## src/rtl/icache_axi_rd_bridge.sv

```systemverilog
// Instruction-cache refill bridge: one line request becomes a single INCR
// burst on AXI AR, and R beats are returned to the cache one cycle later.
module icache_axi_rd_bridge #(
    parameter logic [3:0] AXI_ID     = 4'd0,
    parameter int         LINE_WORDS = 16
) (
    input  logic        clk,
    input  logic        rst,
    input  logic        r_req,
    input  logic [31:0] r_addr,
    output logic        r_rdy,
    input  logic        r_data_ready,
    output logic        ret_valid,
    output logic        ret_last,
    output logic [31:0] r_data_AXI,
    output logic [3:0]  arid,
    output logic [31:0] araddr,
    output logic [7:0]  arlen,
    output logic [2:0]  arsize,
    output logic [1:0]  arburst,
    output logic        arvalid,
    input  logic        arready,
    input  logic [31:0] rdata,
    input  logic [1:0]  rresp,
    input  logic        rlast,
    input  logic        rvalid,
    output logic        rready,
    output logic        bus_err,
    output logic        proto_err
);
    typedef enum logic [1:0] {IDLE, ADDR, DATA, DRAIN} state_t;

    localparam logic [3:0] LAST_CNT = 4'(LINE_WORDS - 1);

    state_t      state_q, state_d;
    logic [31:0] araddr_q, araddr_d;
    logic [3:0]  cnt_q, cnt_d;
    logic        bus_err_q, bus_err_d;
    logic        proto_err_q, proto_err_d;
    logic        ret_valid_q, ret_valid_d;
    logic        ret_last_q, ret_last_d;
    logic [31:0] rdata_q, rdata_d;

    always_ff @(posedge clk) begin
        if (rst) begin
            state_q     <= IDLE;
            araddr_q    <= '0;
            cnt_q       <= '0;
            bus_err_q   <= 1'b0;
            proto_err_q <= 1'b0;
            ret_valid_q <= 1'b0;
            ret_last_q  <= 1'b0;
            rdata_q     <= '0;
        end else begin
            state_q     <= state_d;
            araddr_q    <= araddr_d;
            cnt_q       <= cnt_d;
            bus_err_q   <= bus_err_d;
            proto_err_q <= proto_err_d;
            ret_valid_q <= ret_valid_d;
            ret_last_q  <= ret_last_d;
            rdata_q     <= rdata_d;
        end
    end

    always_comb begin
        state_d     = state_q;
        araddr_d    = araddr_q;
        cnt_d       = cnt_q;
        bus_err_d   = bus_err_q;
        proto_err_d = proto_err_q;
        ret_valid_d = 1'b0;
        ret_last_d  = 1'b0;
        rdata_d     = rdata_q;
        arvalid     = 1'b0;
        r_rdy       = 1'b0;
        rready      = 1'b0;
        case (state_q)
            IDLE: begin
                if (r_req) begin
                    araddr_d    = r_addr & 32'hFFFF_FFC0;
                    bus_err_d   = 1'b0;
                    proto_err_d = 1'b0;
                    cnt_d       = '0;
                    state_d     = ADDR;
                end
            end
            ADDR: begin
                arvalid = 1'b1;
                r_rdy   = arready;
                if (arready) state_d = DATA;
            end
            DATA: begin
                rready = r_data_ready;
                if (rvalid && r_data_ready) begin
                    rdata_d     = rdata;
                    ret_valid_d = 1'b1;
                    cnt_d       = cnt_q + 4'd1;
                    if (rresp != 2'b00) bus_err_d = 1'b1;
                    // The line ends on whichever comes first: rlast or the 16th beat.
                    if (rlast || cnt_q == LAST_CNT) begin
                        ret_last_d = 1'b1;
                        state_d    = IDLE;
                        if (rlast != (cnt_q == LAST_CNT)) proto_err_d = 1'b1;
                        if (!rlast) state_d = DRAIN;
                    end
                end
            end
            DRAIN: begin
                // Slave overran the line; swallow beats until it closes the burst.
                rready = 1'b1;
                if (rvalid && rlast) state_d = IDLE;
            end
            default: state_d = IDLE;
        endcase
    end

    assign araddr     = araddr_q;
    assign arid       = AXI_ID;
    assign arlen      = 8'(LINE_WORDS - 1);
    assign arsize     = 3'b010;
    assign arburst    = 2'b01;
    assign ret_valid  = ret_valid_q;
    assign ret_last   = ret_last_q;
    assign r_data_AXI = rdata_q;
    assign bus_err    = bus_err_q;
    assign proto_err  = proto_err_q;
endmodule

```

## config.mk

```make
export PLATFORM = asap7
export DESIGN_NAME = icache_axi_rd_bridge
export DESIGN_NICKNAME = d
export VERILOG_FILES = /design/src/rtl/icache_axi_rd_bridge.sv
export SDC_FILE = /design/constraint.sdc
export NUM_CORES = 1
export LEC_CHECK = 0
export CORE_ASPECT_RATIO = 1.2
export CORE_MARGIN = 1.5
export CORE_UTILIZATION = 35
export CORNER = TC
export DETAILED_ROUTE_END_ITERATION = 8
export DONT_BUFFER_PORTS = 1
export PLACE_DENSITY = 0.61
export SETUP_SLACK_MARGIN = 30.0
export SLEW_MARGIN = 10
export SYNTH_ARGS = -nofsm -noshare
export SYNTH_HDL_FRONTEND = slang
export SYNTH_SLANG_ARGS = --single-unit
```

## constraint.sdc

```tcl
# times in ps, capacitances in fF
create_clock -name clk -period 260 [get_ports clk]
set_input_delay 52 -clock clk [delete_from_list [all_inputs] [get_ports clk]]
set_output_delay 52 -clock clk [all_outputs]
set_load 2 [all_outputs]
```

==> results.json, run 1 <==
{
  "cts_root_buffer": "BUFx4",
  "synth-seq-area-share": 0.4585,
  "ys_types": 27,
  "synth-seq-cells": 68,
  "start_util": 0.3605,
  "period_share": 0.9061,
  "avgSynthCellArea_um2": 0.1261,
  "power.density_nw_per_um2": 14710,
  "syn-cell-area_um2": 43.24,
  "cp-end-kind": "output port",
  "io_buffers": 0,
  "wl_per_cell_um": 2.092,
  "cts-htree-levels": 3,
  "path_clk_slew_ps": 23,
  "finalInstanceArea_um2": 49.98,
  "fin_util": 0.4166,
  "tightest_slew_ps": 81.81,
  "num_rows": 44,
  "final_layout_size_suffix_gt1_frac": 0.4577,
  "die_y_um": 15.18,
  "placed_area_um2": 44.09,
  "crit_path_max_fanout": 3,
  "drc_errors": 0,
  "cp.arrival_ps": 184,
  "crit_required_ps": 208,
  "finalHoldViolCount": 0,
  "clockBufferDepth": 2,
  "skew_ps": 3.965,
  "critPathLaunchType": "flip-flop",
  "m3_length_um": 363,
  "vias": 2861,
  "coreArea_um2": 120.0,
  "cap_violations": 0,
  "synth.area.top_cells": "DFFHQNx1, OA211x2, INVx1",
  "fin_nets": 446,
  "p_leak_nw": 47.36,
  "synth_top_cell_area_share": 0.4585,
  "dr.pass1.iters": 3,
  "viasPerCell": 6.139,
  "final_max_slew_viol_count": 0,
  "cp_slowest_cell": "DFFHQNx1",
  "fp.dieW_um": 13.15,
  "cp_num_buf_inv": 2,
  "rsz0062_at_grt": "yes",
  "path_class": "flip-flop to output port",
  "synth_top_cell_by_area": "DFFHQNx1",
  "m4_length_um": 154,
  "period_minus_slack_ps": 235.6,
  "max-vdd-ir-drop_uv": 4671,
  "hold_path.class": "primary input to flip-flop",
  "setup_viol": 0,
  "wirelength_um": 975,
  "cp_cell_sequence": "INVx2 > BUFx6f > OA21x2",
  "cts_buffers": 9,
  "postSynthCellCount": 343,
  "status": "finished, final reports clean",
  "ys_warn_count": 1,
  "drt_iter0_markers": 41,
  "critPathTopFamily": "flip-flops",
  "wl_m2_um": 375,
  "io_pins": 161,
  "max_stage_delay_ps": 63,
  "grtUsageTotal": 0.05678,
  "slew_headroom": 0.7443,
  "first_global_vias": 2612,
  "cts.sinks": 68,
  "grt.overflow.total": 0,
  "area_delta_synth_final_pct": 15.58,
  "grt_pass1_wl_um": 1427,
  "routabilityCongestion": 0.5123,
  "fin_setup_tns_ps": 0,
  "clk_latency_ps": 62,
  "antenna_left": 0,
  "max_clock_freq_mhz": 4245,
  "tritoncts": "done",
  "n_antenna_cell": 0,
  "grt_max_degree": 40,
  "die_area_um2": 199.5,
  "dpl.hpwl_um": 696.4
}
-- sequential cells by signal, summed over array words and instances, names as in the netlist --
signal	flops
araddr	26
bus_err	1
cnt_q	4
proto_err	1
r_data_AXI	32
ret_last	1
ret_valid	1
state_q	2
-- area by class of cell --
cell class                      instances  area (µm²)
Tie cell                               23       1.006
Fill cell                             551       69.98
Inverter                               69       3.091
Timing Repair Buffer                   44       4.432
Tap cell                               88       2.566
Clock buffer                           16       2.318
Multi-Input combinational cell        158       16.72
Sequential cell                        68       19.84
-- metal layers --
layer,vias up,track usage,share of wire
M4,76,0.04300,0.16
M7,-,0,0
M3,258,0.08567,0.37
M1,1111,-,-
M2,1416,0.1231,0.38
M5,0,0.03221,0.084
M6,0,0,0
-- cell usage after synthesis --
cell type	n
AND2x2	5
AOI21x1	3
TIELOx1	1
BUFx2	37
BUFx3	4
AND4x2	1
INVx2	1
NAND3x1	1
OA21x2	6
NOR3x1	1
AO21x1	2
AND4x1	1
OA211x2	61
NAND2x1	27
OR3x1	5
OR2x2	33
OA31x2	1
INVx5	1
AND3x1	3
OR4x1	1
OAI21x1	3
INVx1	67
NOR2x1	1
BUFx6f	5
TIEHIx1	1
DFFHQNx1	68
AOI211x1	3
-- repair_timing --
action,in CTS,in global routing
endpoints found under the setup margin,36,62
hold buffers,3,18
cloned,2,1
endpoints found under the hold margin,2,18
setup buffers,6,3
gates resized for setup,8,11
pin swaps,1,3
-- placed cells by master (no fill, tap or decap), drive strengths merged --
cell type	Yosys	routed
INV	69	69
DFFHQN	68	68
OA211	61	61
BUF	46	60
OR2	33	33
NAND2	27	27
TIELO	1	17
OA21	6	6
TIEHI	1	6
AND2	5	5
OR3	5	5
OAI21	3	3
AOI21	3	3
AOI211	3	3
AND3	3	3
AO21	2	2
AND4	2	2
NAND3	1	1
OA31	1	1
OR4	1	1
NOR3	1	1
NOR2	1	1
-- power breakdown --
part | internal [mW] | leakage, nW | switching (mW) | total [mW]
Combinational | 0.0496 | 29.1 | 0.0604 | 0.110
Sequential | 0.335 | 15.2 | 0.0115 | 0.347
Clock | 0.169 | 3.12 | 0.110 | 0.279
Total | 0.554 | 47.4 | 0.181 | 0.735
-- per-stage QoR --
step / total power, mW / instances / setup WS [ps] / hold slack, ps
2_1_floorplan: 0.4509 / 364 / 38.49 / 46.71
3_5_place_dp: 0.4515 / 417 / 19.55 / 47.74
4_1_cts: 0.7328 / 444 / 23.82 / 1.382
5_1_grt: 0.7571 / 466 / 17.26 / 0.02932
6_report: 0.7353 / 466 / 24.41 / 4.650
3_3_place_gp: 0.4511 / 417 / 20.55 / 47.32
-- kinds of logic after synthesis --
logic type	Yosys count	share of synthesized area
and+or+nand+nor	79	0.1645
buffers and inverters	115	0.1588
other	2	0.002023
DFF	68	0.4585
AOI/OAI and AO/OA	79	0.2161
-- worst paths after layout --
kind / from / endpoint / slack (ps) / cells past startpoint
max: state_q[1] / rready / 24 / 3
min: r_addr[8] / araddr[8] / 5 / 1
max reg2reg: state_q[1] / cnt_q[2] / 25 / 6
min reg2reg: cnt_q[1] / cnt_q[1] / 79 / 2
Note: power is estimated with default switching activity, not from simulation.
==> run 2, diff against run 1 <==
==> constraint.sdc (replaced) <==
# times in ps, capacitances in fF
create_clock -name clk -period 230 [get_ports clk]
set_input_delay 46 -clock clk [delete_from_list [all_inputs] [get_ports clk]]
set_output_delay 46 -clock clk [all_outputs]
set_load 2 [all_outputs]
==> results.json, run 2 (synthesis gave the netlist of run 1 again) <==
{
  "power_uw": 788.7,
  "fin_ws_ps": -0.2576,
  "setup_viol": 1,
  "drt_iter0_markers": 46,
  "cp.arrival_ps": 288,
  "start_util": 0.3605,
  "routabilityCongestion": 0.5376,
  "fp.dieW_um": 13.15,
  "final_max_slew_viol_count": 0,
  "die_area_um2": 199.5,
  "clockBufferDepth": 2,
  "path_clk_slew_ps": 22,
  "m4_length_um": 129,
  "min-delay-start": "rlast",
  "tritoncts": "done",
  "p_comb_frac": 0.171,
  "dr.pass1.iters": 3,
  "path_class": "flip-flop to flip-flop",
  "final_layout_size_suffix_gt1_frac": 0.4625,
  "cts-htree-levels": 3,
  "die_y_um": 15.18,
  "rrSetupSlack_ps": -0.3,
  "dpl.hpwl_um": 702.1,
  "tightest_slew_ps": 68.84,
  "max-vdd-ir-drop_uv": 5150,
  "p_leak_nw": 47.62,
  "grt.overflow.total": 0,
  "crit_path_max_fanout": 19,
  "final_cell_mix": "DFFHQNx1, INVx1, OA211x2",
  "fillers": 587,
  "viasPerCell": 6.019,
  "grt_pass1_wl_um": 1422,
  "wirelength_um": 941,
  "grt_max_degree": 48,
  "failed_checks": "negative setup slack",
  "period_share": 1.001,
  "io_pins": 161,
  "startpoint": "state_q[0]",
  "critPathLaunchType": "flip-flop",
  "period_minus_slack_ps": 230.3,
  "hold_path.class": "primary input to flip-flop",
  "cts.sinks": 68,
  "finalHoldViolCount": 0,
  "slew_headroom": 0.7849,
  "cts_buffers": 9,
  "cap_violations": 0,
  "first_global_vias": 2767,
  "swShare": 0.2588,
  "antenna_left": 0,
  "area_delta_synth_final_pct": 16.93,
  "clkPwrFrac": 0.332,
  "largest_register_ffs": 32,
  "n_antenna_cell": 0,
  "num_rows": 44,
  "clk_latency_ps": 61,
  "drc_errors": 0,
  "dpl_worst_slack_ps": -0.04848,
  "power.density_nw_per_um2": 15600,
  "vias": 2859,
  "io_buffers": 0,
  "status": "finished, violations left",
  "grtUsageTotal": 0.05635,
  "m3_length_um": 365,
  "cts_root_buffer": "BUFx4",
  "internal_power_uw": 584.6,
  "wl_per_cell_um": 1.981,
  "cp-end-kind": "flip-flop",
  "wl_m2_um": 358,
  "fin_nets": 455,
  "coreArea_um2": 120.0,
  "p_seq_frac": 0.497,
  "rsz0062_at_grt": "yes",
  "r2r-start": "state_q[0]",
  "crit_required_ps": 287,
  "max_clock_freq_mhz": 4343,
  "layout_commonest_cell": "DFFHQNx1",
  "switchingPower_uw": 204.1,
  "skew_ps": 3.553
}
-- run 2: cell count changes in the layout (fill, tap and decap cells not counted), sizes merged --
cell,previous run,this run
INV,69,71
BUF,60,67
-- run 2: metrics by stage --
step | util | cell area [µm²] | cells | setup TNS [ps] | hold WS, ps
6_report | 0.4215 | 50.56 | 475 | -0.2576 | 4.251
5_1_grt | 0.4215 | 50.56 | 475 | -92.05 | 0.2903
4_1_cts | 0.4200 | 50.39 | 473 | -0.9400 | 2.963
3_5_place_dp | 0.3755 | 45.05 | 422 | -0.04848 | 41.79
3_3_place_gp | 0.3755 | 45.05 | 422 | 0 | 41.63
2_1_floorplan | - | 44.75 | 364 | 0 | 40.71
-- run 2: what timing repair did --
| action | in CTS | in global routing |
|---|---|---|
| endpoints found under the hold margin | 28 | 0 |
| pin swaps | 1 | 1 |
| gates resized for setup | 9 | 0 |
| setup buffers | 7 | 2 |
| gates cloned | 0 | 0 |
| endpoints found under the setup margin | 68 | 68 |
| hold buffers | 28 | 0 |
-- run 2: final cells by class --
type | count | area, µm² | area share
tie | 23 | 1.006 | 0.01990
clock buffer | 14 | 1.720 | 0.03403
timing repair buffer | 53 | 5.570 | 0.1102
tap | 88 | 2.566 | 0.05075
multi-input combinational | 158 | 16.58 | 0.3279
inverter | 69 | 3.149 | 0.06228
sequential | 68 | 19.83 | 0.3922
clock inverter | 2 | 0.1458 | 0.002884
-- run 2: final timing paths --
path / endpoint / cells past startpoint
setup / recovery: r_data_AXI[19] / 5
hold / removal: ret_last / 2
setup reg to reg: r_data_AXI[19] / 5
hold reg to reg: cnt_q[3] / 3
-- run 2: critical path: stages (launching register included) --
cell	delay, ps
DFFHQNx1	74
INVx5	15
OR3x1	39
BUFx6f	28
OR2x2	29
OA211x2	34
-- run 2: metal layers --
metal  part of all wire  global-route usage
M5                0.094             0.03221
M6                    0                   0
M4                 0.14             0.04066
M3                 0.39             0.09276
M2                 0.38              0.1147
M7                    0                   0
-- run 2: power groups by stage --
| stage | combinational (mW) | clock (mW) | sequential (mW) |
|---|---|---|---|
| after floorplan | 0.110 | 0 | 0.404 |
| after global placement | 0.112 | 0 | 0.406 |
| after detailed placement | 0.112 | 0 | 0.406 |
| after CTS | 0.136 | 0.268 | 0.392 |
| after global routing | 0.143 | 0.279 | 0.393 |
| final | 0.135 | 0.262 | 0.392 |
==> run 3, diff against run 2 <==
--- a/config.mk
+++ b/config.mk
@@ -13,7 +13,7 @@
 export DONT_BUFFER_PORTS = 1
 export PLACE_DENSITY = 0.61
 export SETUP_SLACK_MARGIN = 30.0
-export SLEW_MARGIN = 10
+export SLEW_MARGIN = 5
 export SYNTH_ARGS = -nofsm -noshare
 export SYNTH_HDL_FRONTEND = slang
 export SYNTH_SLANG_ARGS = --single-unit
==> constraint.sdc (replaced) <==
# times in ps, capacitances in fF
create_clock -name clk -period 270 [get_ports clk]
set_input_delay 54 -clock clk [delete_from_list [all_inputs] [get_ports clk]]
set_output_delay 54 -clock clk [all_outputs]
set_load 2 [all_outputs]
==> results.json, run 3 (synthesis gave the netlist of run 1 again) <==
{
  "wl_per_cell_um": 2.100,
  "r2r-start": "state_q[0]",
  "clkPwrFrac": 0.325,
  "cap_violations": 0,
  "dpl.hpwl_um": 701.9,
  "antenna_left": 0,
  "final_layout_size_suffix_gt1_frac": 0.4057,
  "status": "finished, final reports clean",
  "internal_power_uw": 466.2,
  "cts-htree-levels": 3,
  "cp_num_buf_inv": 2,
  "rsz0062_at_grt": "yes",
  "fin_nets": 418,
  "hold_path.class": "primary input to flip-flop",
  "switchingPower_uw": 169.6,
  "cts_root_buffer": "BUFx4",
  "p_leak_nw": 42.37,
  "io_pins": 161,
  "routabilityCongestion": 0.5125,
  "grtUsageTotal": 0.05441,
  "final_max_slew_viol_count": 0,
  "coreArea_um2": 120.0,
  "period_minus_slack_ps": 243.9,
  "path_class": "flip-flop to flip-flop",
  "viasPerCell": 6.205,
  "rrSetupSlack_ps": 26,
  "layout_commonest_cell": "DFFHQNx1",
  "p_comb_frac": 0.150,
  "fillers": 604,
  "startpoint": "state_q[0]",
  "clk_latency_ps": 61,
  "dr.pass1.iters": 4,
  "n_antenna_cell": 0,
  "vias": 2718,
  "cp_cell_sequence": "BUFx3 > NAND3x1 > BUFx24 > AND2x2 > OA21x2",
  "power.density_nw_per_um2": 13590,
  "cp.depth": 5,
  "cp.arrival_ps": 294,
  "stdcell_count": 438,
  "skew_ps": 3.796,
  "drt_iter0_markers": 35,
  "crit_path_max_fanout": 55,
  "tritoncts": "done",
  "r2r_cells": 5,
  "critPathLaunchType": "flip-flop",
  "multi_input_area_um2": 16.64,
  "tightest_slew_ps": 87.33,
  "dp_cells": 418,
  "crit_required_ps": 320,
  "fin_setup_tns_ps": 0,
  "drc_errors": 0,
  "max_stage_delay_ps": 73,
  "cp-end-kind": "flip-flop",
  "swShare": 0.2668,
  "io_buffers": 0,
  "p_seq_frac": 0.525,
  "max-vdd-ir-drop_uv": 3780,
  "seqCellArea_um2": 19.83,
  "max_clock_freq_mhz": 4100,
  "wirelength_um": 920,
  "first_global_vias": 2562,
  "cts.sinks": 68,
  "endpoint": "bus_err",
  "clockBufferDepth": 2,
  "cp_slowest_cell": "DFFHQNx1",
  "path_clk_slew_ps": 22,
  "critPathTopFamily": "flip-flops",
  "cts_buffers": 9,
  "largest_register_ffs": 32,
  "fp.dieW_um": 13.15,
  "grt_max_degree": 56,
  "num_rows": 44,
  "die_y_um": 15.18,
  "die_area_um2": 199.5,
  "final_cell_mix": "DFFHQNx1, INVx1, OA211x2",
  "period_share": 0.9033,
  "start_util": 0.3605,
  "finalHoldViolCount": 0,
  "setup_viol": 0,
  "slew_headroom": 0.7271,
  "rr_endpoint": "bus_err",
  "area_delta_synth_final_pct": 8.160,
  "grt.overflow.total": 0,
  "grt_pass1_wl_um": 1380
}
run 3: changes by cell type in the layout (fill, tap and decap cells not counted), sizes merged:
| cell | before | now |
|---|---|---|
| BUF | 67 | 29 |
| INV | 71 | 72 |
run 3: final cells by class:
| type | instances | share of cell area |
|---|---|---|
| flip-flops and latches | 68 | 0.4239 |
| multi-input cells | 158 | 0.3557 |
| inverters | 69 | 0.06608 |
| well taps | 88 | 0.05486 |
| repair buffers | 16 | 0.04177 |
| clock buffers | 13 | 0.03148 |
| tie cells | 23 | 0.02151 |
| clock inverters | 3 | 0.004676 |
run 3: power by group through the flow:
stage	clock (mW)	combinational [mW]	sequential [mW]
after floorplan	0	0.0900	0.344
final	0.207	0.0957	0.334
after global placement	0	0.0923	0.346
after global routing	0.221	0.102	0.335
after detailed placement	0	0.0926	0.346
after CTS	0.211	0.0946	0.334
run 3: repair_timing:
action                                  in CTS  in global routing
endpoints found under the setup margin       2                 34
resized for setup                            4                  2
pin swaps                                    0                  1
hold endpoints to repair                     2                  0
setup buffers                                0                  2
hold buffers                                 2                  0
run 3: metal layers:
layer	wire, µm	up-vias	global-route usage
M7	0	-	0
M2	375	1364	0.1229
M3	325	229	0.08084
M4	136	69	0.03794
M5	83	0	0.03038
M6	0	0	0
M1	-	1056	-
run 3: worst min path at each step:
stage	slack (ps)	from	depth (start not counted)	to
after floorplan	49	rst	1	cnt_q[3]
after global placement	49	rst	1	cnt_q[3]
after detailed placement	49	rst	1	cnt_q[3]
after CTS	1	rst	2	ret_last
after global routing	0.2	r_addr[31]	1	araddr[31]
final	3	rst	2	ret_last
run 3: worst register-to-register path, delay by kind of cell (launching register included):
family,cells,stage delay (ps)
AOI/OAI and AO/OA,1,20
buffers and inverters,2,68
DFF,1,73
and+or+nand+nor,2,72
run 3: per-stage QoR:
stage | hold WS (ps) | setup WS (ps) | utilization | instance area, µm² | total power [mW]
2_1_floorplan | 48.71 | 48.49 | - | 44.16 | 0.4342
3_3_place_gp | 49.31 | 37.50 | 0.3707 | 44.47 | 0.4382
3_5_place_dp | 49.41 | 35.28 | 0.3707 | 44.47 | 0.4387
4_1_cts | 1.021 | 30.04 | 0.3875 | 46.48 | 0.6389
5_1_grt | 0.1904 | 21.25 | 0.3899 | 46.77 | 0.6572
6_report | 3.106 | 26.10 | 0.3899 | 46.77 | 0.6358
